The PDK used here is IHP SG13G2 with a modified .lib file: the timing, capacitance and power values were changed, while the .lef, .gds and wire RC files are unchanged. All results below are for the modified .lib, and differ from what the original PDK gives.

**src/rtl/serial_addsub_ctrl.sv**
```systemverilog
// Bit-serial add/subtract unit with a start/busy/done handshake.
// A single full-adder/full-subtractor cell with a registered carry/borrow
// processes one operand bit per enabled clock, LSB first.
//
// Optional feature: define SAT_EN for unsigned saturation at completion.
// An add that carries out writes all ones, and a sub that borrows out writes
// zero. RCO always reports the raw carry/borrow.
//
// Ports:
//   clk   - clock, rising edge
//   rst   - synchronous reset, active-high, overrides everything
//   enb   - global enable; 0 freezes FSM, index, carry and operand/shift regs
//   start - request an operation; sampled only in IDLE with enb=1
//   modo  - 00 A+B, 01 A-B, 10 Q+B, 11 Q-B
//   A, B  - operands (A is ignored in modes 10/11)
//   Q     - registered result
//   RCO   - registered carry-out (add) or borrow-out (sub)
//   busy  - operation in progress
//   done  - one-cycle pulse when Q/RCO are updated
module serial_addsub_ctrl #(
    parameter int unsigned WIDTH = 4,
    parameter int unsigned CNT_W = $clog2(WIDTH)
) (
    input  logic             clk,
    input  logic             rst,
    input  logic             enb,
    input  logic             start,
    input  logic [1:0]       modo,
    input  logic [WIDTH-1:0] A,
    input  logic [WIDTH-1:0] B,
    output logic [WIDTH-1:0] Q,
    output logic             RCO,
    output logic             busy,
    output logic             done
);

    typedef enum logic {IDLE = 1'b0, RUN = 1'b1} state_t;

    localparam logic [CNT_W-1:0] LAST_IDX = CNT_W'(WIDTH - 1);

    state_t             state, state_n;
    logic [CNT_W-1:0]   idx, idx_n;
    logic               cy, cy_n;
    logic [WIDTH-1:0]   x, x_n;
    logic [WIDTH-1:0]   y, y_n;
    logic               op, op_n;
    logic [WIDTH-1:0]   sreg, sreg_n;
    logic [WIDTH-1:0]   q_n;
    logic               rco_n, busy_n, done_n;

    logic               xb, yb, sum_bit, cout;
    logic [WIDTH-1:0]   res;

    // Shared full-adder/full-subtractor cell on the current bit.
    assign xb      = x[idx];
    assign yb      = y[idx];
    assign sum_bit = xb ^ yb ^ cy;
    assign cout    = op ? ((~xb & yb) | (~(xb ^ yb) & cy))
                        : ((xb & yb) | (xb & cy) | (yb & cy));
    // Result bits enter at the MSB so the LSB lands at bit 0 after WIDTH shifts.
    assign res     = {sum_bit, sreg[WIDTH-1:1]};

    // State and datapath registers.
    always_ff @(posedge clk) begin
        if (rst) begin
            state <= IDLE;
            idx   <= '0;
            cy    <= 1'b0;
            x     <= '0;
            y     <= '0;
            op    <= 1'b0;
            sreg  <= '0;
            Q     <= '0;
            RCO   <= 1'b0;
            busy  <= 1'b0;
            done  <= 1'b0;
        end else begin
            state <= state_n;
            idx   <= idx_n;
            cy    <= cy_n;
            x     <= x_n;
            y     <= y_n;
            op    <= op_n;
            sreg  <= sreg_n;
            Q     <= q_n;
            RCO   <= rco_n;
            busy  <= busy_n;
            done  <= done_n;
        end
    end

    // Next-state and output logic.
    always_comb begin
        state_n = state;
        idx_n   = idx;
        cy_n    = cy;
        x_n     = x;
        y_n     = y;
        op_n    = op;
        sreg_n  = sreg;
        q_n     = Q;
        rco_n   = RCO;
        busy_n  = busy;
        done_n  = 1'b0;

        if (enb) begin
            unique case (state)
                IDLE: begin
                    if (start) begin
                        // Accumulate modes take the current Q as first operand.
                        x_n     = modo[1] ? Q : A;
                        y_n     = B;
                        op_n    = modo[0];
                        cy_n    = 1'b0;
                        idx_n   = '0;
                        busy_n  = 1'b1;
                        state_n = RUN;
                    end
                end
                RUN: begin
                    cy_n   = cout;
                    sreg_n = res;
                    idx_n  = idx + CNT_W'(1);
                    if (idx == LAST_IDX) begin
                        q_n     = res;
`ifdef SAT_EN
                        if (cout) begin
                            q_n = op ? '0 : '1;
                        end
`endif
                        rco_n   = cout;
                        done_n  = 1'b1;
                        busy_n  = 1'b0;
                        idx_n   = '0;
                        state_n = IDLE;
                    end
                end
                default: state_n = IDLE;
            endcase
        end
    end

endmodule

```
**config.mk**
```make
export PLATFORM = ihp-sg13g2
export DESIGN_NAME = serial_addsub_ctrl
export DESIGN_NICKNAME = d
export VERILOG_FILES = /design/src/rtl/serial_addsub_ctrl.sv
export SDC_FILE = /design/constraint.sdc
export NUM_CORES = 1
export LEC_CHECK = 0
export ABC_AREA = 1
export BUFFER_PORTS_ARGS = -buffer_cell sg13g2_buf_2
export CAP_MARGIN = 20
export CORE_MARGIN = 18
export CORE_UTILIZATION = 50
export CTS_CLUSTER_DIAMETER = 100
export DETAILED_ROUTE_END_ITERATION = 8
export LIB_FILES = /design/modified/sg13g2_stdcell_typ_1p20V_25C.lib
export PLACE_DENSITY = 0.85
export SYNTH_ARGS = -nofsm -noshare
export SYNTH_HDL_FRONTEND = slang
export SYNTH_SLANG_ARGS = --single-unit
```
**constraint.sdc**
```tcl
create_clock -name clk -period 1.1 [get_ports clk]
set_clock_uncertainty 0.05 [all_clocks]
set_input_delay 0.055 -clock clk [delete_from_list [all_inputs] [get_ports clk]]
set_output_delay 0.055 -clock clk [all_outputs]
set_load 0.05 [all_outputs]
```
**ihp-sg13g2_excerpts/config.mk**
```make
# Some lines of ihp-sg13g2/config.mk
# The design's config.mk overrides what is set with ?=.
export DONT_USE_CELLS += \
sg13g2_lgcp_1 \
sg13g2_sighold \
sg13g2_slgcp_1 \
sg13g2_dfrbp_2
export IO_PLACER_V ?= Metal2
export IO_PLACER_H ?= Metal3
export CORE_MARGIN ?= 17.5
export PLACE_DENSITY ?= 0.65
export MIN_ROUTING_LAYER    ?= Metal2
export MAX_ROUTING_LAYER    ?= Metal5
```
**ihp-sg13g2_excerpts/tech.lef**
```lef
# Some lines of ihp-sg13g2/lef/sg13g2_tech.lef
LAYER Metal1
  TYPE ROUTING ;
  DIRECTION HORIZONTAL ;
  PITCH 0.42 ;
  WIDTH 0.16 ;
END Metal1
LAYER Metal2
  TYPE ROUTING ;
  DIRECTION VERTICAL ;
  PITCH 0.48 ;
  WIDTH 0.20 ;
END Metal2
LAYER Metal3
  TYPE ROUTING ;
  DIRECTION HORIZONTAL ;
  PITCH 0.42 ;
  WIDTH 0.20 ;
END Metal3
LAYER Metal4
  TYPE ROUTING ;
  DIRECTION VERTICAL ;
  PITCH 0.48 ;
  WIDTH 0.20 ;
END Metal4
LAYER Metal5
  TYPE ROUTING ;
  DIRECTION HORIZONTAL ;
  PITCH 0.42 ;
  WIDTH 0.20 ;
END Metal5
# Some lines of ihp-sg13g2/lef/sg13g2_stdcell.lef
SITE CoreSite
  CLASS CORE ;
  SIZE 0.48 BY 3.78 ;
END CoreSite
```
**ihp-sg13g2_excerpts/setRC.tcl**
```tcl
# Some lines of ihp-sg13g2/setRC.tcl
# kohm/um and pF/um, for estimates until the routed wires are extracted.
set_layer_rc -layer Metal2 -resistance 2.53519E-03 -capacitance 1.69121E-04
set_layer_rc -layer Metal3 -resistance 1.54329E-03 -capacitance 1.82832E-04
set_layer_rc -layer Metal4 -resistance 6.31424E-04 -capacitance 1.66454E-04
set_layer_rc -layer Metal5 -resistance 6.84051E-04 -capacitance 8.57431E-05
set_wire_rc -signal -resistance 2.07259E-03 -capacitance 1.73072E-04
set_wire_rc -clock -resistance 2.48603E-03 -capacitance 1.44812E-04
```
**ihp-sg13g2_excerpts/modified/cells.lib**
```liberty
/* modified .lib (not the original values) */
/* Excerpt of the modified library that the flow read. Cells: for some kinds of gate, the type with
   the most total area after synthesis (run 1). It also covers part of the worst setup path after
   layout (run 1). Delay tables are given for some arcs of that path, cut to the rows and columns
   near its slews and loads. Further tables are examples, with their first few index points only.
   Other cells, attributes and tables are omitted. */
/* /design/modified/sg13g2_stdcell_typ_1p20V_25C.lib (modified) */
library (sg13g2_stdcell_typ_1p20V_25C) {
  delay_model : table_lookup;
  capacitive_load_unit (1,pf);
  leakage_power_unit : "1pW";
  time_unit : "1ns";
  voltage_unit : "1V";
  nom_voltage : 1.2;
  power_lut_template (POWER_7x7ds1) {
    variable_1 : input_transition_time;
    variable_2 : total_output_net_capacitance;
  }
  lu_table_template (TIMING_DELAY_7x7ds1) {
    variable_1 : input_net_transition;
    variable_2 : total_output_net_capacitance;
  }
  power_lut_template (passive_POWER_7x1ds1) {
    variable_1 : input_transition_time;
  }
  cell (sg13g2_a21oi_1) {
    area : 9.072;
    cell_leakage_power : 72.1205;
    pin (Y) {
      direction : "output";
      function : "!((A1*A2)+B1)";
      timing () {
        related_pin : "A1";
        timing_sense : negative_unate;
        timing_type : combinational;
        cell_rise (TIMING_DELAY_7x7ds1) {
          index_1 ("0.0186, 0.0966");
          index_2 ("0.001, 0.0234");
          values ( \
            "0.0619215, 0.235888", \
            "0.0958951, 0.278734" \
          );
        }
      }
      internal_power () {
        related_pin : "B1";
        rise_power (POWER_7x7ds1) {
          index_1 ("0.0186, 0.0966, 0.174");
          index_2 ("0.001, 0.0234");
          values ( \
            "0.00196225, 0.00235377", \
            "0.00191024, 0.00213601", \
            "0.00204499, 0.00206903" \
          );
        }
      }
    }
    pin (A1) {
      direction : "input";
      capacitance : 0.00373726;
    }
    pin (A2) {
      direction : "input";
      capacitance : 0.00378137;
    }
    pin (B1) {
      direction : "input";
      capacitance : 0.00356908;
    }
  }
  cell (sg13g2_and2_1) {
    area : 9.072;
    cell_leakage_power : 85.3182;
    pin (X) {
      direction : "output";
      function : "(A*B)";
      timing () {
        related_pin : "A";
        timing_sense : positive_unate;
        timing_type : combinational;
        cell_rise (TIMING_DELAY_7x7ds1) {
          index_1 ("0.0186, 0.0966");
          index_2 ("0.001, 0.0234, 0.039");
          values ( \
            "0.0563529, 0.11482, 0.151967", \
            "0.0837141, 0.143008, 0.180091" \
          );
        }
      }
    }
    pin (A) {
      direction : "input";
      capacitance : 0.00279682;
    }
    pin (B) {
      direction : "input";
      capacitance : 0.00278973;
    }
  }
  cell (sg13g2_buf_2) {
    area : 9.072;
    cell_leakage_power : 134.343;
    pin (X) {
      direction : "output";
      function : "A";
      timing () {
        related_pin : "A";
        timing_sense : positive_unate;
        timing_type : combinational;
        cell_rise (TIMING_DELAY_7x7ds1) {
          index_1 ("0.0186, 0.0966");
          index_2 ("0.001, 0.0468, 0.078");
          values ( \
            "0.0555076, 0.12494, 0.168267", \
            "0.0925733, 0.163076, 0.206356" \
          );
        }
      }
    }
    pin (A) {
      direction : "input";
      capacitance : 0.00335265;
    }
  }
  cell (sg13g2_dfrbpq_1) {
    area : 48.9888;
    cell_leakage_power : 362.466;
    pin (Q) {
      direction : "output";
      function : "IQ";
    }
    pin (CLK) {
      direction : "input";
      capacitance : 0.00404373;
      internal_power () {
        rise_power (passive_POWER_7x1ds1) {
          index_1 ("0.0186, 0.0966");
          values ( \
            "0.00574434, 0.00554346" \
          );
        }
      }
    }
    pin (D) {
      direction : "input";
      capacitance : 0.00207265;
    }
    pin (RESET_B) {
      direction : "input";
      capacitance : 0.00742652;
    }
    ff (IQ,IQN) {
      clear : "RESET_B'";
      clocked_on : "CLK";
      next_state : "D";
    }
  }
  cell (sg13g2_dfrbpq_2) {
    area : 50.8032;
    pin (Q) {
      direction : "output";
      function : "IQ";
      timing () {
        related_pin : "CLK";
        timing_sense : non_unate;
        timing_type : rising_edge;
        cell_rise (TIMING_DELAY_7x7ds1) {
          index_1 ("0.0186, 0.0966, 0.174");
          index_2 ("0.0468, 0.078, 0.1296");
          values ( \
            "0.265562, 0.313912, 0.393397", \
            "0.307231, 0.355545, 0.435134", \
            "0.335726, 0.383995, 0.463437" \
          );
        }
      }
    }
    pin (CLK) {
      direction : "input";
      capacitance : 0.00405743;
    }
    pin (D) {
      direction : "input";
      capacitance : 0.00207799;
    }
    pin (RESET_B) {
      direction : "input";
      capacitance : 0.00749085;
    }
    ff (IQ,IQN) {
      clear : "RESET_B'";
      clocked_on : "CLK";
      next_state : "D";
    }
  }
  cell (sg13g2_inv_1) {
    area : 5.4432;
    cell_leakage_power : 43.4722;
    pin (Y) {
      direction : "output";
      function : "!(A)";
      timing () {
        related_pin : "A";
        timing_sense : negative_unate;
        timing_type : combinational;
        cell_rise (TIMING_DELAY_7x7ds1) {
          index_1 ("0.0186, 0.0966");
          index_2 ("0.001, 0.0234, 0.039");
          values ( \
            "0.0265285, 0.109517, 0.165297", \
            "0.0513851, 0.164319, 0.222321" \
          );
        }
      }
    }
    pin (A) {
      direction : "input";
      capacitance : 0.00349829;
    }
  }
  cell (sg13g2_nand2_1) {
    area : 7.2576;
    cell_leakage_power : 30.8733;
    pin (Y) {
      direction : "output";
      function : "!(A*B)";
      timing () {
        related_pin : "A";
        timing_sense : negative_unate;
        timing_type : combinational;
        cell_fall (TIMING_DELAY_7x7ds1) {
          index_1 ("0.0186, 0.0966");
          index_2 ("0.001, 0.0234");
          values ( \
            "0.0358777, 0.147729", \
            "0.0629881, 0.197063" \
          );
        }
      }
    }
    pin (A) {
      direction : "input";
      capacitance : 0.00401144;
    }
    pin (B) {
      direction : "input";
      capacitance : 0.00413959;
    }
  }
  cell (sg13g2_nor2_1) {
    area : 7.2576;
    cell_leakage_power : 36.4863;
    pin (Y) {
      direction : "output";
      function : "!(A+B)";
      timing () {
        related_pin : "A";
        timing_sense : negative_unate;
        timing_type : combinational;
        cell_rise (TIMING_DELAY_7x7ds1) {
          index_1 ("0.0186, 0.0966, 0.174");
          index_2 ("0.001, 0.0234, 0.039");
          values ( \
            "0.0385921, 0.159084, 0.24168", \
            "0.0603618, 0.187717, 0.270591", \
            "0.0721906, 0.2127, 0.296632" \
          );
        }
      }
      timing () {
        related_pin : "B";
        timing_sense : negative_unate;
        timing_type : combinational;
        cell_fall (TIMING_DELAY_7x7ds1) {
          index_1 ("0.0186, 0.0966, 0.174, 0.3294");
          index_2 ("0.001, 0.0234");
          values ( \
            "0.0201836, 0.0678414", \
            "0.0397408, 0.110199", \
            "0.0501801, 0.141824", \
            "0.0633597, 0.189114" \
          );
        }
      }
    }
    pin (A) {
      direction : "input";
      capacitance : 0.00310149;
    }
    pin (B) {
      direction : "input";
      capacitance : 0.00297744;
    }
  }
  cell (sg13g2_nor2b_1) {
    area : 9.072;
    pin (Y) {
      direction : "output";
      function : "!(A+!B_N)";
      timing () {
        related_pin : "A";
        timing_sense : negative_unate;
        timing_type : combinational;
        cell_fall (TIMING_DELAY_7x7ds1) {
          index_1 ("0.0186, 0.0966, 0.174, 0.3294");
          index_2 ("0.001, 0.0234");
          values ( \
            "0.0201157, 0.0678155", \
            "0.0396329, 0.110205", \
            "0.0501228, 0.141818", \
            "0.0632586, 0.189105" \
          );
        }
      }
    }
    pin (A) {
      direction : "input";
      capacitance : 0.00298195;
    }
    pin (B_N) {
      direction : "input";
      capacitance : 0.00231125;
    }
  }
  cell (sg13g2_o21ai_1) {
    area : 9.072;
    cell_leakage_power : 56.988;
    pin (Y) {
      direction : "output";
      function : "!((A1+A2)*B1)";
      timing () {
        related_pin : "A1";
        timing_sense : negative_unate;
        timing_type : combinational;
        cell_rise (TIMING_DELAY_7x7ds1) {
          index_1 ("0.0186, 0.0966");
          index_2 ("0.001, 0.0234");
          values ( \
            "0.0634994, 0.212446", \
            "0.0905809, 0.24323" \
          );
        }
      }
      internal_power () {
        related_pin : "B1";
        rise_power (POWER_7x7ds1) {
          index_1 ("0.0186, 0.0966");
          index_2 ("0.001, 0.0234, 0.039");
          values ( \
            "0.00163983, 0.00213711, 0.00212973", \
            "0.00149133, 0.00190857, 0.0019463" \
          );
        }
      }
    }
    pin (A1) {
      direction : "input";
      capacitance : 0.00431558;
    }
    pin (A2) {
      direction : "input";
      capacitance : 0.00427597;
    }
    pin (B1) {
      direction : "input";
      capacitance : 0.00410833;
    }
  }
  cell (sg13g2_tiehi) {
    area : 7.2576;
    cell_leakage_power : 23.8071;
    pin (L_HI) {
      direction : "output";
      function : "1";
    }
  }
}
```
(results with the modified .lib)
# [Yosys cells after proc, flatten, opt, wreduce, memory -nomap -nowiden]
# Index checks and enable logic that the tools add are counted.
[word_totals] out_inout_bits=7 ff_bits=24 word_cells=54 input_bits=14
[classes] n_mux=18 n_addsub=1 n_lt_le_gt_ge=1 reduce_logical=6 eq_ne=3 n_bitwise=14
[ops] cell="$mux W1" n=9
[ops] cell="$reduce_and A3 Y1" n=3
[ops] cell="$pmux W1 S2" n=3
[ops] cell="$and A1 B1 Y1" n=5
[ops] cell="$bmux W1 S2" n=2
[ops] cell="$mux W2" n=2
[ops] cell="$mux W4" n=1
[ops] cell="$not A1 Y1" n=4
[ops] cell="$pmux W2 S2" n=1
[ops] cell="$reduce_and A2 Y1" n=2
[ops] cell="$lt A2 B3 Y1 const B" n=1
[ops] cell="$or A1 B1 Y1" n=3
[ops] cell="$reduce_or A3 Y1" n=1
[ops] cell="$add A2 B1 Y2 const B" n=1
[ops] cell="$eq A2 B2 Y1 const B" n=1
[ops] cell="$ne A2 B1 Y1 const B" n=1
[ops] cell="$ne A2 B2 Y1 const B" n=1
[ops] cell="$xor A1 B1 Y1" n=2

# [Longest topological paths before layout]
# Gate-level depths: netlist (run 1).
[logic_depth] word_depth=8 depth_mapped=11 mapped_depth_nobuf=11

# [Worst setup path after synthesis (run 1)]
# Ideal clock, no wire load.
[synth_path] path_kind="reg-to-reg" from="register idx[0]" to="register cy" setup_slack_ns=0.042 required_ns=0.919 synth_period_minus_slack_ns=1.058 path_buffers=0 stages_incl_launch_ff=12 t_arrival_ns=0.877 setup_time_ns=0.131 path_cell_list="dfrbpq_1 nand2_2 nor2b_1 nor2_2 and2_1 nor2_2 nor2_1 nor2b_1 nor2b_2 nor2b_2 nor2b_2 nor2b_2"
[synth_via] elab_chain_cells=8 word_cells_on_any_way=17 cone_classes="6 x mux; 11 x bitwise"
[synth_rtl] element="start, declared" line_no="42" source="logic [CNT_W-1:0] idx, idx_n;"
[synth_rtl] element="start signal, assigned" line_no="79" source="idx <= idx_n;"
[synth_rtl] element="$bmux W1 S2, on equally long branches" line_no="55, 56"
[synth_rtl] element="$mux W1, on equally long branches" line_no="55, 56"
[synth_rtl] element="$xor A1 B1 Y1" line_no="58" source="assign cout = op ? ((~xb & yb) | (~(xb ^ yb) & cy))"
[synth_rtl] element="$not A1 Y1" line_no="58"
[synth_rtl] element="$and A1 B1 Y1" line_no="58"
[synth_rtl] element="$or A1 B1 Y1" line_no="58"
[synth_rtl] element="$mux W1 (*)" line_no="58"
[synth_rtl] element="$pmux W1 S2 (*)" line_no="107" source="unique case (state)"
[synth_rtl] element="end signal, assigned" line_no="80" source="cy <= cy_n;"
[synth_rtl] element="end, declared" line_no="43" source="logic cy, cy_n;"
# Every way passes the cells marked *; elsewhere a longest branch is shown, timed or not. The select of a mux whose other input is x is not followed.
# A chain may end at the register's enable or synchronous reset.

# [Worst setup path in the final report (run 1)]
# Same ends and word-level chain as after synthesis.

# [Cells and area after synthesis (run 1), for the excerpt's cell types]
[synth_cell_usage] lib_cell="dfrbpq_1" n=23 area_um2=1126.7
[synth_cell_usage] lib_cell="o21ai_1" n=19 area_um2=172.4
[synth_cell_usage] lib_cell="a21oi_1" n=18 area_um2=163.3
[synth_cell_usage] lib_cell="inv_1" n=20 area_um2=108.9
[synth_cell_usage] lib_cell="nor2_1" n=14 area_um2=101.6
[synth_cell_usage] lib_cell="nand2_1" n=13 area_um2=94.3
[synth_cell_usage] lib_cell="nor2b_1" n=9 area_um2=81.6
[synth_cell_usage] lib_cell="buf_2" n=3 area_um2=27.2
[synth_cell_usage] lib_cell="and2_1" n=2 area_um2=18.1
[synth_cell_usage] lib_cell="tiehi" n=1 area_um2=7.3
[synth_cell_usage] lib_cell="types not in the excerpt (7)" n=20 area_um2=214.1
[synth_cell_usage] lib_cell="all cells" n=142 area_um2=2115.6

# [Slew, load and delay along the final worst setup path (run 1)]
# Extracted parasitics: loads include the wires, and delays are computed at the effective capacitance, not at the whole load.
[layout_launch] path_kind="reg-to-reg" launch_clock_arrival_ns=0.2239
[layout_arcs] lib_cell="dfrbpq_2" arc="CLK -> Q" edge_in_out="rise -> rise" input_wire_delay_ns=0.0000 input_slew_ns=0.0835 load_pF=0.0484 arc_delay_ns=0.3024
[layout_arcs] lib_cell="nor2_1" arc="B -> Y" edge_in_out="rise -> fall" input_wire_delay_ns=0.0003 input_slew_ns=0.1168 load_pF=0.0062 arc_delay_ns=0.0599
[layout_arcs] lib_cell="nor2_1" arc="B -> Y" edge_in_out="fall -> rise" input_wire_delay_ns=0.0001 input_slew_ns=0.0396 load_pF=0.0104 arc_delay_ns=0.0907
[layout_arcs] lib_cell="nand2_1" arc="A -> Y" edge_in_out="rise -> fall" input_wire_delay_ns=0.0002 input_slew_ns=0.0955 load_pF=0.0130 arc_delay_ns=0.1338
[layout_arcs] lib_cell="nand2_1" arc="B -> Y" edge_in_out="fall -> rise" input_wire_delay_ns=0.0002 input_slew_ns=0.1113 load_pF=0.0150 arc_delay_ns=0.1283
[layout_arcs] lib_cell="nor2b_1" arc="A -> Y" edge_in_out="rise -> fall" input_wire_delay_ns=0.0002 input_slew_ns=0.1028 load_pF=0.0043 arc_delay_ns=0.0511
[layout_arcs] lib_cell="nor2_1" arc="A -> Y" edge_in_out="fall -> rise" input_wire_delay_ns=0.0000 input_slew_ns=0.0330 load_pF=0.0045 arc_delay_ns=0.0618
[layout_arcs] lib_cell="nor2b_1" arc="A -> Y" edge_in_out="rise -> fall" input_wire_delay_ns=0.0000 input_slew_ns=0.0516 load_pF=0.0071 arc_delay_ns=0.0440
[layout_arcs] lib_cell="nor2b_2" arc="A -> Y" edge_in_out="fall -> rise" input_wire_delay_ns=0.0001 input_slew_ns=0.0326 load_pF=0.0132 arc_delay_ns=0.0656
[layout_arcs] lib_cell="nor2b_2" arc="A -> Y" edge_in_out="rise -> fall" input_wire_delay_ns=0.0001 input_slew_ns=0.0655 load_pF=0.0082 arc_delay_ns=0.0396
[layout_arcs] lib_cell="nor2b_2" arc="A -> Y" edge_in_out="fall -> rise" input_wire_delay_ns=0.0001 input_slew_ns=0.0301 load_pF=0.0089 arc_delay_ns=0.0530
[layout_arcs] lib_cell="nor2b_2" arc="A -> Y" edge_in_out="rise -> fall" input_wire_delay_ns=0.0001 input_slew_ns=0.0500 load_pF=0.0024 arc_delay_ns=0.0275
[layout_path_end] t_arrival_ns=1.2832 required_ns=1.1651 setup_slack_ns=-0.1180

(results with the modified .lib)
==> flow_metrics.env, run 1 <==
export IMPL_core_sq_um=3920
export IMPL_slew_headroom_pct=89.2
export IMPL_ir_drop_mv=4.21
export IMPL_drv_fanout=0
export IMPL_yosysUniqueCellTypes=17
export IMPL_yosysSeqAreaShare_pct=53.3
export IMPL_path_class="reg2reg"
export IMPL_clk_path_buf_depth=2
export IMPL_fin_crit_sh_pct=111
export IMPL_setup_slack_ps=-118
export IMPL_ant_nets=0
export IMPL_end_kind="flip-flop"
export IMPL_pwr_share_comb_pct=14.6
export IMPL_drc=0
export IMPL_critPathTopFamily="simple AND/OR/NAND/NOR gates"
export IMPL_routed_wl_metal4_microns=354
export IMPL_crit_buf_inv=0
export IMPL_final_hold_violation_count=0
export IMPL_cp_slowest_cell="dfrbpq_2"
export IMPL_yosys_warnings=1
export IMPL_hp_class="in2reg"
export IMPL_die_area_sq_um=10200
export IMPL_dr_wl_metal3_microns=1700
export IMPL_grt_overflow_total=0
export IMPL_post_route_util_pct=69.6
export IMPL_num_antenna_cells=0
export IMPL_metal2_usage_pct=14.8
export IMPL_crit_path_start_kind="flip-flop"
export IMPL_syn_inst=142
export IMPL_grt_antenna_before_repair=0
export IMPL_cts_clk_slew_worst_paths_ps=80
export IMPL_cp_slowest_stage_delay_ps=300
export IMPL_place_congestion=0.529
export IMPL_wire_per_inst_microns=20.8
export IMPL_required_ps=1170
export IMPL_grtUsageTotal_pct=5.88
export IMPL_gr_max_usage_layer="Metal2"
export IMPL_num_tap_cells=0
export IMPL_outcome="complete, but fails checks"
export IMPL_cp_max_fo=8
export IMPL_layout_drive_gt1_share_pct=28.9
export IMPL_worst_slew_pin_slew_ps=271
export IMPL_placementRows=16
export IMPL_violations="setup timing"
export IMPL_p_int_w=0.000730
export IMPL_cts_buffers_inserted=5
export IMPL_seqPwrFrac_pct=57.5
export IMPL_p_sw_share_pct=32.6
export IMPL_wl_metal2_microns=2200
export IMPL_finalSetupTns_ps=-401
export IMPL_final_setup_viol_count=8
export IMPL_syn_avg_cell_area_sq_um=14.9
export IMPL_fmax_mhz=821
export IMPL_hpwlAfterDp_microns=3000
export IMPL_power_switching_w=0.000353
export IMPL_cp_data_arrival_time_ps=1280
export IMPL_crit_chain="nor2_1 -> nor2_1 -> nand2_1 -> nand2_1 -> nor2b_1 -> nor2_1 -> nor2b_1 -> nor2b_2 -> nor2b_2 -> nor2b_2 -> nor2b_2"
export IMPL_wl_microns=4250
export IMPL_area_growth_pct=28.9
export IMPL_grt_use_metal4_pct=0.981
export IMPL_rsz0062_at_grt="true"
export IMPL_drtIter0Drc=75
export IMPL_fin_crit_ps=1220
export IMPL_maxCapViolations=0
export IMPL_htreeDepth=2
export IMPL_synth_seq_cells=23
export IMPL_die_h_microns=101
export IMPL_cts_tree="done"
export IMPL_grtUsagemetal3_pct=8.67
export IMPL_slew_viol_final=0
export IMPL_via_per_inst=5.41
export IMPL_grt_pass1_wl_microns=6560
export IMPL_drt_pass1_iter_count=4
export IMPL_port_buffers=20
export IMPL_clock_latency_ps=220
export IMPL_powerDensity_nw_per_um2=397
export IMPL_cts_sinks=23
export IMPL_root_buffer="buf_2"
export IMPL_power_frac_clock_pct=27.9
export IMPL_die_w_microns=101
export IMPL_grt_pass1_vias=1129
export IMPL_grt_max_degree=9
export IMPL_vias=1103
export IMPL_ioPinCount=21
export IMPL_cp_common_cell="nor2b_2"
export IMPL_initial_core_util_pct=54.0
export IMPL_nets=219
export IMPL_p_leak_nw=43.7
export IMPL_syn_cell_area_sq_um=2120
==> synthesized netlist by cell type <==
library cell,instances,area share [%]
and2_1,2,0.86
nor2_1,14,4.8
nor3_1,5,2.1
a21oi_1,18,7.7
inv_1,20,5.1
nor2b_2,4,2.4
dfrbpq_1,23,53
buf_2,3,1.3
o21ai_1,19,8.1
nor2b_1,9,3.9
nand2_1,13,4.5
nand2_2,2,1.0
inv_4,1,0.51
tiehi,1,0.34
inv_2,1,0.34
nor2_2,6,3.1
and3_1,1,0.60
==> through the flow <==
| step | hold slack (ps) | power, W | worst slack, ps | std cells | instance area, sq um |
|---|---|---|---|---|---|
| 3_5_place_dp | 167 | 0.000765 | -48.8 | 190 | 2500 |
| 2_1_floorplan | 64.8 | 0.000723 | 41.9 | 164 | 2280 |
| 6_report | 12.1 | 0.00108 | -118 | 204 | 2730 |
| 3_3_place_gp | 159 | 0.000756 | 27.0 | 190 | 2500 |
| 4_1_cts | 3.90 | 0.00107 | 7.46 | 201 | 2650 |
| 5_1_grt | 14.0 | 0.00114 | -190 | 204 | 2730 |
==> path summary, 6_finish.rpt <==
check / startpoint / end / slack, ps / cells after the start
max: idx[0] / cy / -120 / 11
min: B[3] / y[3] / 10 / 3
max reg2reg: idx[0] / cy / -120 / 11
min reg2reg: RCO / RCO / 300 / 2
==> kinds of logic after synthesis <==
logic type / after synthesis / share of synthesized area, %
other: 1 / 0.343
buffers and inverters: 25 / 7.29
flip-flops: 23 / 53.3
AO/OA/AOI/OAI: 37 / 15.9
AND/OR/NAND/NOR: 56 / 23.2
==> what timing repair did <==
action,in CTS,in global routing
hold endpoints to repair,6,0
gates cloned,0,0
setup buffers,0,4
resized for setup,5,13
endpoints found under the setup margin,7,10
hold buffers,5,0
pin swaps,0,8
==> worst min-delay path, stage by stage <==
cell and delay (ps):
buf_2 60, inv_1 50, a21oi_1 90
==> layout by cell type, fill, tap and decap left out <==
| cell type | synthesis | layout |
|---|---|---|
| nor2b_1 | 9 | 7 |
| nand2_1 | 13 | 12 |
| dfrbpq_1 | 23 | 21 |
| buf_2 | 3 | 28 |
| and3_1 | 1 | 1 |
| tiehi | 1 | 23 |
| o21ai_1 | 19 | 19 |
| nand2_2 | 2 | 3 |
| a21oi_2 | 0 | 2 |
| dfrbpq_2 | 0 | 2 |
| and2_2 | 0 | 1 |
| inv_4 | 1 | 1 |
| nor3_1 | 5 | 2 |
| nor2_1 | 14 | 11 |
| dlygate4sd3_1 | 0 | 5 |
| nor3_2 | 0 | 3 |
| nor2b_2 | 4 | 6 |
| nor2_2 | 6 | 9 |
| inv_1 | 20 | 18 |
| inv_2 | 1 | 3 |
| a21oi_1 | 18 | 16 |
| buf_4 | 0 | 1 |
| and2_1 | 2 | 1 |
| buf_1 | 0 | 9 |
==> routing by layer <==
metal	part of all wire, %	vias up
Metal5	0.047	-
Metal4	8.3	2
Metal3	40	60
Metal2	52	472
Metal1	-	569
==> cell type report <==
type                    count  area, sq um
flip-flops and latches     23         1130
fillers                   189         1190
tie cells                  23          167
inverters                  22          131
multi-input cells          93          884
clock buffers               6         59.9
repair buffers             37          356
==> sequential cells by signal, indices dropped and copies added (netlist names) <==
signal  flops
Q           4
RCO         1
busy        1
cy          1
done        1
idx         2
op          1
sreg        3
state       1
x           4
y           4
==> power groups by stage <==
stage | clock network [W] | registers [W] | logic (W)
4_1_cts | 0.000305 | 0.000621 | 0.000141
3_5_place_dp | 0 | 0.000634 | 0.000131
5_1_grt | 0.000338 | 0.000623 | 0.000175
6_report | 0.000302 | 0.000622 | 0.000158
3_3_place_gp | 0 | 0.000633 | 0.000124
2_1_floorplan | 0 | 0.000633 | 0.0000902
Note: power is estimated with default switching activity, not from simulation.
==> run 2, diff against run 1 <==
==> constraint.sdc (replaced) <==
create_clock -name clk -period 1.1 [get_ports clk]
set_clock_uncertainty 0.05 [all_clocks]
set_input_delay 0.165 -clock clk [delete_from_list [all_inputs] [get_ports clk]]
set_output_delay 0.165 -clock clk [all_outputs]
set_load 0.05 [all_outputs]
(results with the modified .lib)
==> run 2 against run 1 <==
Net effect:
- the run still ends with setup timing unresolved
- routed wire length decreased by 8.4%
- combinational power fell by 4%
- via count is 5.8% lower
- power shrank 1.5%
- highest routed layer unchanged
- largest power group unchanged
- non-clock buffer count is 3 lower
- maximum frequency increased by 5.4%
- worst setup slack improved by 62 ps
- critical path depth is 1 lower
- die area stayed put
==> flow_metrics.env, run 2 (same netlist as run 1, synthesis figures left out) <==
export IMPL_placedCellCount=191
export IMPL_finalSetupTns_ps=-130
export IMPL_grt_overflow_total=0
export IMPL_slew_headroom_pct=91.8
export IMPL_routed_wl_metal4_microns=160
export IMPL_required_ps=1140
export IMPL_crit_buf_inv=2
export IMPL_initial_core_util_pct=54.0
export IMPL_die_h_microns=101
export IMPL_final_setup_viol_count=4
export IMPL_clk_path_buf_depth=2
export IMPL_cp_slowest_cell="dfrbpq_2"
export IMPL_final_common_cell="buf_2"
export IMPL_critPathTopFamily="simple AND/OR/NAND/NOR gates"
export IMPL_grtUsageTotal_pct=5.23
export IMPL_maxCapViolations=0
export IMPL_outcome="complete, but fails checks"
export IMPL_die_w_microns=101
export IMPL_mostFrequentLayoutCells="28 x buf_2, 23 x tiehi, 20 x dfrbpq_1"
export IMPL_crit_chain="inv_2 -> nor3_2 -> nor2_2 -> and2_2 -> nor2_2 -> inv_1 -> nor2b_2 -> nor2b_2 -> nor2b_2 -> nor2b_2"
export IMPL_cp_data_arrival_time_ps=1190
export IMPL_fin_crit_sh_pct=105
export IMPL_dr_wl_metal3_microns=1620
export IMPL_place_congestion=0.529
export IMPL_wire_per_inst_microns=19.4
export IMPL_wl_microns=3900
export IMPL_grt_pass1_wl_microns=5980
export IMPL_root_buffer="buf_2"
export IMPL_wl_metal2_microns=2100
export IMPL_ant_nets=0
export IMPL_vias=1039
export IMPL_setup_slack_ps=-55.7
export IMPL_powerDensity_nw_per_um2=399
export IMPL_drtIter0Drc=55
export IMPL_cts_sinks=23
export IMPL_num_antenna_cells=0
export IMPL_crit_path_start_kind="flip-flop"
export IMPL_fmax_mhz=865
export IMPL_nets=216
export IMPL_violations="setup timing"
export IMPL_drt_pass1_iter_count=4
export IMPL_drv_fanout=0
export IMPL_port_buffers=20
export IMPL_ctsHoldBuffers=0
export IMPL_ir_drop_mv=6.49
export IMPL_clock_latency_ps=210
export IMPL_post_place_ws_ps=-26.3
export IMPL_cp_common_cell="nor2b_2"
export IMPL_grt_max_degree=9
export IMPL_cp_max_fo=5
export IMPL_die_area_sq_um=10200
export IMPL_rsz0062_at_grt="true"
export IMPL_cts_buffers_inserted=5
export IMPL_htreeDepth=2
export IMPL_cp_slowest_stage_delay_ps=280
export IMPL_drc=0
export IMPL_path_class="reg2reg"
export IMPL_final_hold_violation_count=0
export IMPL_end_kind="flip-flop"
export IMPL_n_fill_cell=187
export IMPL_hpwlAfterDp_microns=2880
export IMPL_hp_class="in2reg"
export IMPL_cts_tree="done"
export IMPL_core_sq_um=3920
export IMPL_fin_crit_ps=1160
export IMPL_placementRows=16
export IMPL_area_growth_pct=26.2
export IMPL_ioPinCount=21
export IMPL_via_per_inst=5.17
export IMPL_slew_viol_final=0
export IMPL_cts_clk_slew_worst_paths_ps=80
export IMPL_grt_antenna_before_repair=0
export IMPL_worst_slew_pin_slew_ps=206
export IMPL_num_tap_cells=0
export IMPL_top_regs="Q (4), x (4), y (4)"
export IMPL_layout_drive_gt1_share_pct=30.8
export IMPL_p_leak_nw=44.9
export IMPL_grt_pass1_vias=1039
export IMPL_instances_no_fill=201
## run 2: cell types whose count changed in the layout (fill, tap and decap cells not counted), sizes merged
cell	before	now
buf	38	40
dlygate4sd3	5	0
## run 2: path summary, 6_finish.rpt
path | cells after the start | start | slack (ps) | to
setup reg to reg | 10 | idx[1] | -60 | cy
hold / removal | 2 | rst | 50 | idx[1]
setup / recovery | 10 | idx[1] | -60 | cy
hold reg to reg | 2 | RCO | 310 | RCO
## run 2: cell type report
class	instances	area, sq um	share of cell area (%)
repair buffers	34	288	10.8
multi-input cells	93	894	33.5
tie cells	23	167	6.25
flip-flops and latches	23	1130	42.4
inverters	22	129	4.82
clock buffers	6	59.9	2.24
## run 2: report_power, final
part | internal, W | total, W | switching, W
Sequential | 0.000603 | 0.000622 | 0.0000186
Clock | 0.0000760 | 0.000292 | 0.000216
Combinational | 0.0000468 | 0.000152 | 0.000105
Total | 0.000726 | 0.00107 | 0.000340
## run 2: layer usage
| metal | part of all wire, % | up-vias | GRT usage, % |
|---|---|---|---|
| Metal5 | 0.36 | - | 0 |
| Metal4 | 4.1 | 2 | 0.140 |
| Metal3 | 42 | 30 | 7.98 |
| Metal2 | 54 | 445 | 13.6 |
| Metal1 | - | 562 | - |
## run 2: what timing repair did
item,CTS,global route
hold endpoints to repair,0,0
gates resized for setup,4,17
setup buffers,0,4
endpoints found under the setup margin,7,9
pin swaps,0,6
## run 2: per-stage QoR
step | total power (W) | hold WS (ps) | utilization, % | instance area, sq um
2_1_floorplan | 0.000723 | 175 | - | 2280
3_3_place_gp | 0.000757 | 269 | 63.9 | 2500
3_5_place_dp | 0.000765 | 276 | 63.9 | 2500
4_1_cts | 0.00106 | 33.6 | 65.7 | 2580
5_1_grt | 0.00113 | 20.4 | 68.1 | 2670
6_report | 0.00107 | 50.0 | 68.1 | 2670
==> run 3, diff against run 2 <==
--- a/config.mk
+++ b/config.mk
@@ -9,11 +9,11 @@
 export BUFFER_PORTS_ARGS = -buffer_cell sg13g2_buf_2
 export CAP_MARGIN = 20
 export CORE_MARGIN = 18
-export CORE_UTILIZATION = 50
+export CORE_UTILIZATION = 37
 export CTS_CLUSTER_DIAMETER = 100
 export DETAILED_ROUTE_END_ITERATION = 8
 export LIB_FILES = /design/modified/sg13g2_stdcell_typ_1p20V_25C.lib
-export PLACE_DENSITY = 0.85
+export PLACE_DENSITY = 0.67
 export SYNTH_ARGS = -nofsm -noshare
 export SYNTH_HDL_FRONTEND = slang
 export SYNTH_SLANG_ARGS = --single-unit
(results with the modified .lib)
==> run 3 against run 2 <==
Net effect:
- the run now ends clean
- register-to-register slack gained 80 ps
- core utilization decreased by 20 points
- power up 4.4%
- critical path depth stayed put
- cell count is 1.0% lower
- die area up 22%
- routed wire length down 3.6%
- maximum frequency up 7.4%
- cell area decreased by 1.4%
- sequential power increased by 0.8%
- via count shrank 4.6%
- flip-flop and latch count unchanged
- critical path type unchanged
- largest cell class unchanged
==> flow_metrics.env, run 3 (same netlist as run 1, synthesis figures left out) <==
export IMPL_fin_area_sq_um=2630
export IMPL_grt_overflow_total=0
export IMPL_min_delay_start="rst"
export IMPL_initial_core_util_pct=39.1
export IMPL_vias=991
export IMPL_die_h_microns=112
export IMPL_area_growth_pct=24.4
export IMPL_fin_crit_ps=1080
export IMPL_wire_per_inst_microns=18.9
export IMPL_port_buffers=20
export IMPL_mostFrequentLayoutCells="23 x tiehi, 22 x buf_2, 20 x dfrbpq_1"
export IMPL_rrSetupSlack_ps=20
export IMPL_maxCapViolations=0
export IMPL_min_path_cells=2
export IMPL_num_tap_cells=0
export IMPL_hp_class="in2reg"
export IMPL_placementRows=19
export IMPL_drv_fanout=0
export IMPL_grt_max_degree=9
export IMPL_crit_chain="nand2_2 -> nor2b_1 -> nor2_1 -> and2_1 -> nor2_2 -> inv_1 -> nor2b_2 -> nor2b_2 -> nor2b_2 -> nor2b_2"
export IMPL_worst_r2r_endpoint="cy"
export IMPL_path_class="reg2reg"
export IMPL_r2r_cells=10
export IMPL_place_congestion=0.508
export IMPL_grt_antenna_before_repair=0
export IMPL_cts_buffers_inserted=5
export IMPL_final_hold_violation_count=0
export IMPL_cp_common_cell="nor2b_2"
export IMPL_clock_latency_ps=200
export IMPL_cts_sinks=23
export IMPL_worst_slew_pin_slew_ps=220
export IMPL_critical_path_startpoint="idx[0]"
export IMPL_grt_pass1_vias=1073
export IMPL_nets=214
export IMPL_grtUsageTotal_pct=4.60
export IMPL_ant_nets=0
export IMPL_slew_headroom_pct=91.2
export IMPL_p_leak_nw=81.0
export IMPL_cp_max_fo=8
export IMPL_die_area_sq_um=12500
export IMPL_fin_hold_ws_ps=64.2
export IMPL_final_setup_viol_count=0
export IMPL_clk_path_buf_depth=2
export IMPL_wl_microns=3760
export IMPL_cp_slowest_stage_delay_ps=270
export IMPL_cts_tree="done"
export IMPL_rsz0062_at_grt="true"
export IMPL_layout_drive_gt1_share_pct=25.1
export IMPL_slew_viol_final=0
export IMPL_power_total_w=0.00111
export IMPL_seq_area_sq_um=1130
export IMPL_via_per_inst=4.98
export IMPL_multi_input_area_sq_um=846
export IMPL_core_sq_um=5410
export IMPL_root_buffer="buf_4"
export IMPL_ioPinCount=21
export IMPL_hpwlAfterDp_microns=3070
export IMPL_required_ps=1130
export IMPL_drc=0
export IMPL_cts_clk_slew_worst_paths_ps=50
export IMPL_powerDensity_nw_per_um2=423
export IMPL_outcome="complete, no violations"
export IMPL_top_regs="Q (4), x (4), y (4)"
export IMPL_fin_crit_sh_pct=97.8
export IMPL_final_common_cell="tiehi"
export IMPL_ir_drop_mv=3.68
export IMPL_post_route_util_pct=48.6
export IMPL_grt_pass1_wl_microns=6130
export IMPL_whs_endpoint="busy"
export IMPL_crit_path_start_kind="flip-flop"
export IMPL_fmax_mhz=929
export IMPL_n_fill_cell=341
export IMPL_die_w_microns=112
export IMPL_drt_pass1_iter_count=4
export IMPL_cp_data_arrival_time_ps=1100
export IMPL_htreeDepth=2
export IMPL_postPlaceCellArea_sq_um=2500
export IMPL_end_kind="flip-flop"
export IMPL_reg2reg_from="idx[0]"
export IMPL_drtIter0Drc=41
export IMPL_num_antenna_cells=0
export IMPL_cp_slowest_cell="dfrbpq_2"
[run 3: timing repair]
item / CTS / global route
pin swaps: 0 / 1
hold buffers: 0 / 0
cloned: 0 / 0
setup buffers: 0 / 2
endpoints found under the setup margin: 7 / 8
gates resized for setup: 2 / 7
[run 3: where the power goes]
group	total, W	internal, W	switching (W)
sequential	0.000627	0.000609	0.0000185
combinational	0.000138	0.0000422	0.0000955
clock	0.000348	0.000123	0.000225
total	0.00111	0.000773	0.000339
[run 3: how the worst max path moves through the flow]
stage / to / slack (ps) / cells after the start
detailed placement: Q[3] / -30 / 9
global placement: cy / 30 / 11
CTS: cy / 0.0003 / 11
floorplan: cy / 40 / 11
global route: sreg[3] / -70 / 8
finish: cy / 20 / 10
[run 3: per-layer routing]
metal   part of all wire (%)  up-vias  global-route usage [%]  wire length (microns)
Metal2                    53      415                    11.6                   2010
Metal4                   1.9        0                       0                     72
Metal5                     0        -                       0                      0
Metal1                     -      559                       -                      -
Metal3                    45       17                    7.31                   1680
[run 3: cell type report]
class / count / share of cell area, %
multi-input cells: 93 / 32.1
repair buffers: 32 / 10.3
tie cells: 23 / 6.34
flip-flops and latches: 23 / 43.0
inverters: 22 / 4.89
clock buffers: 6 / 3.31
[run 3: per-stage QoR]
| step | setup TNS, ps | setup WS (ps) | std cells |
|---|---|---|---|
| floorplan | 0 | 41.9 | 164 |
| global placement | 0 | 27.0 | 191 |
| detailed placement | -54.1 | -26.4 | 191 |
| CTS | 0 | 0.000333 | 197 |
| global route | -335 | -68.3 | 199 |
| finish | 0 | 24.0 | 199 |
[run 3: critical path, delay by kind of cell, from the launching register on]
kind                   cells  cell delay, ps
buffers and inverters      1              50
DFF                        1             270
and+or+nand+nor            9             570
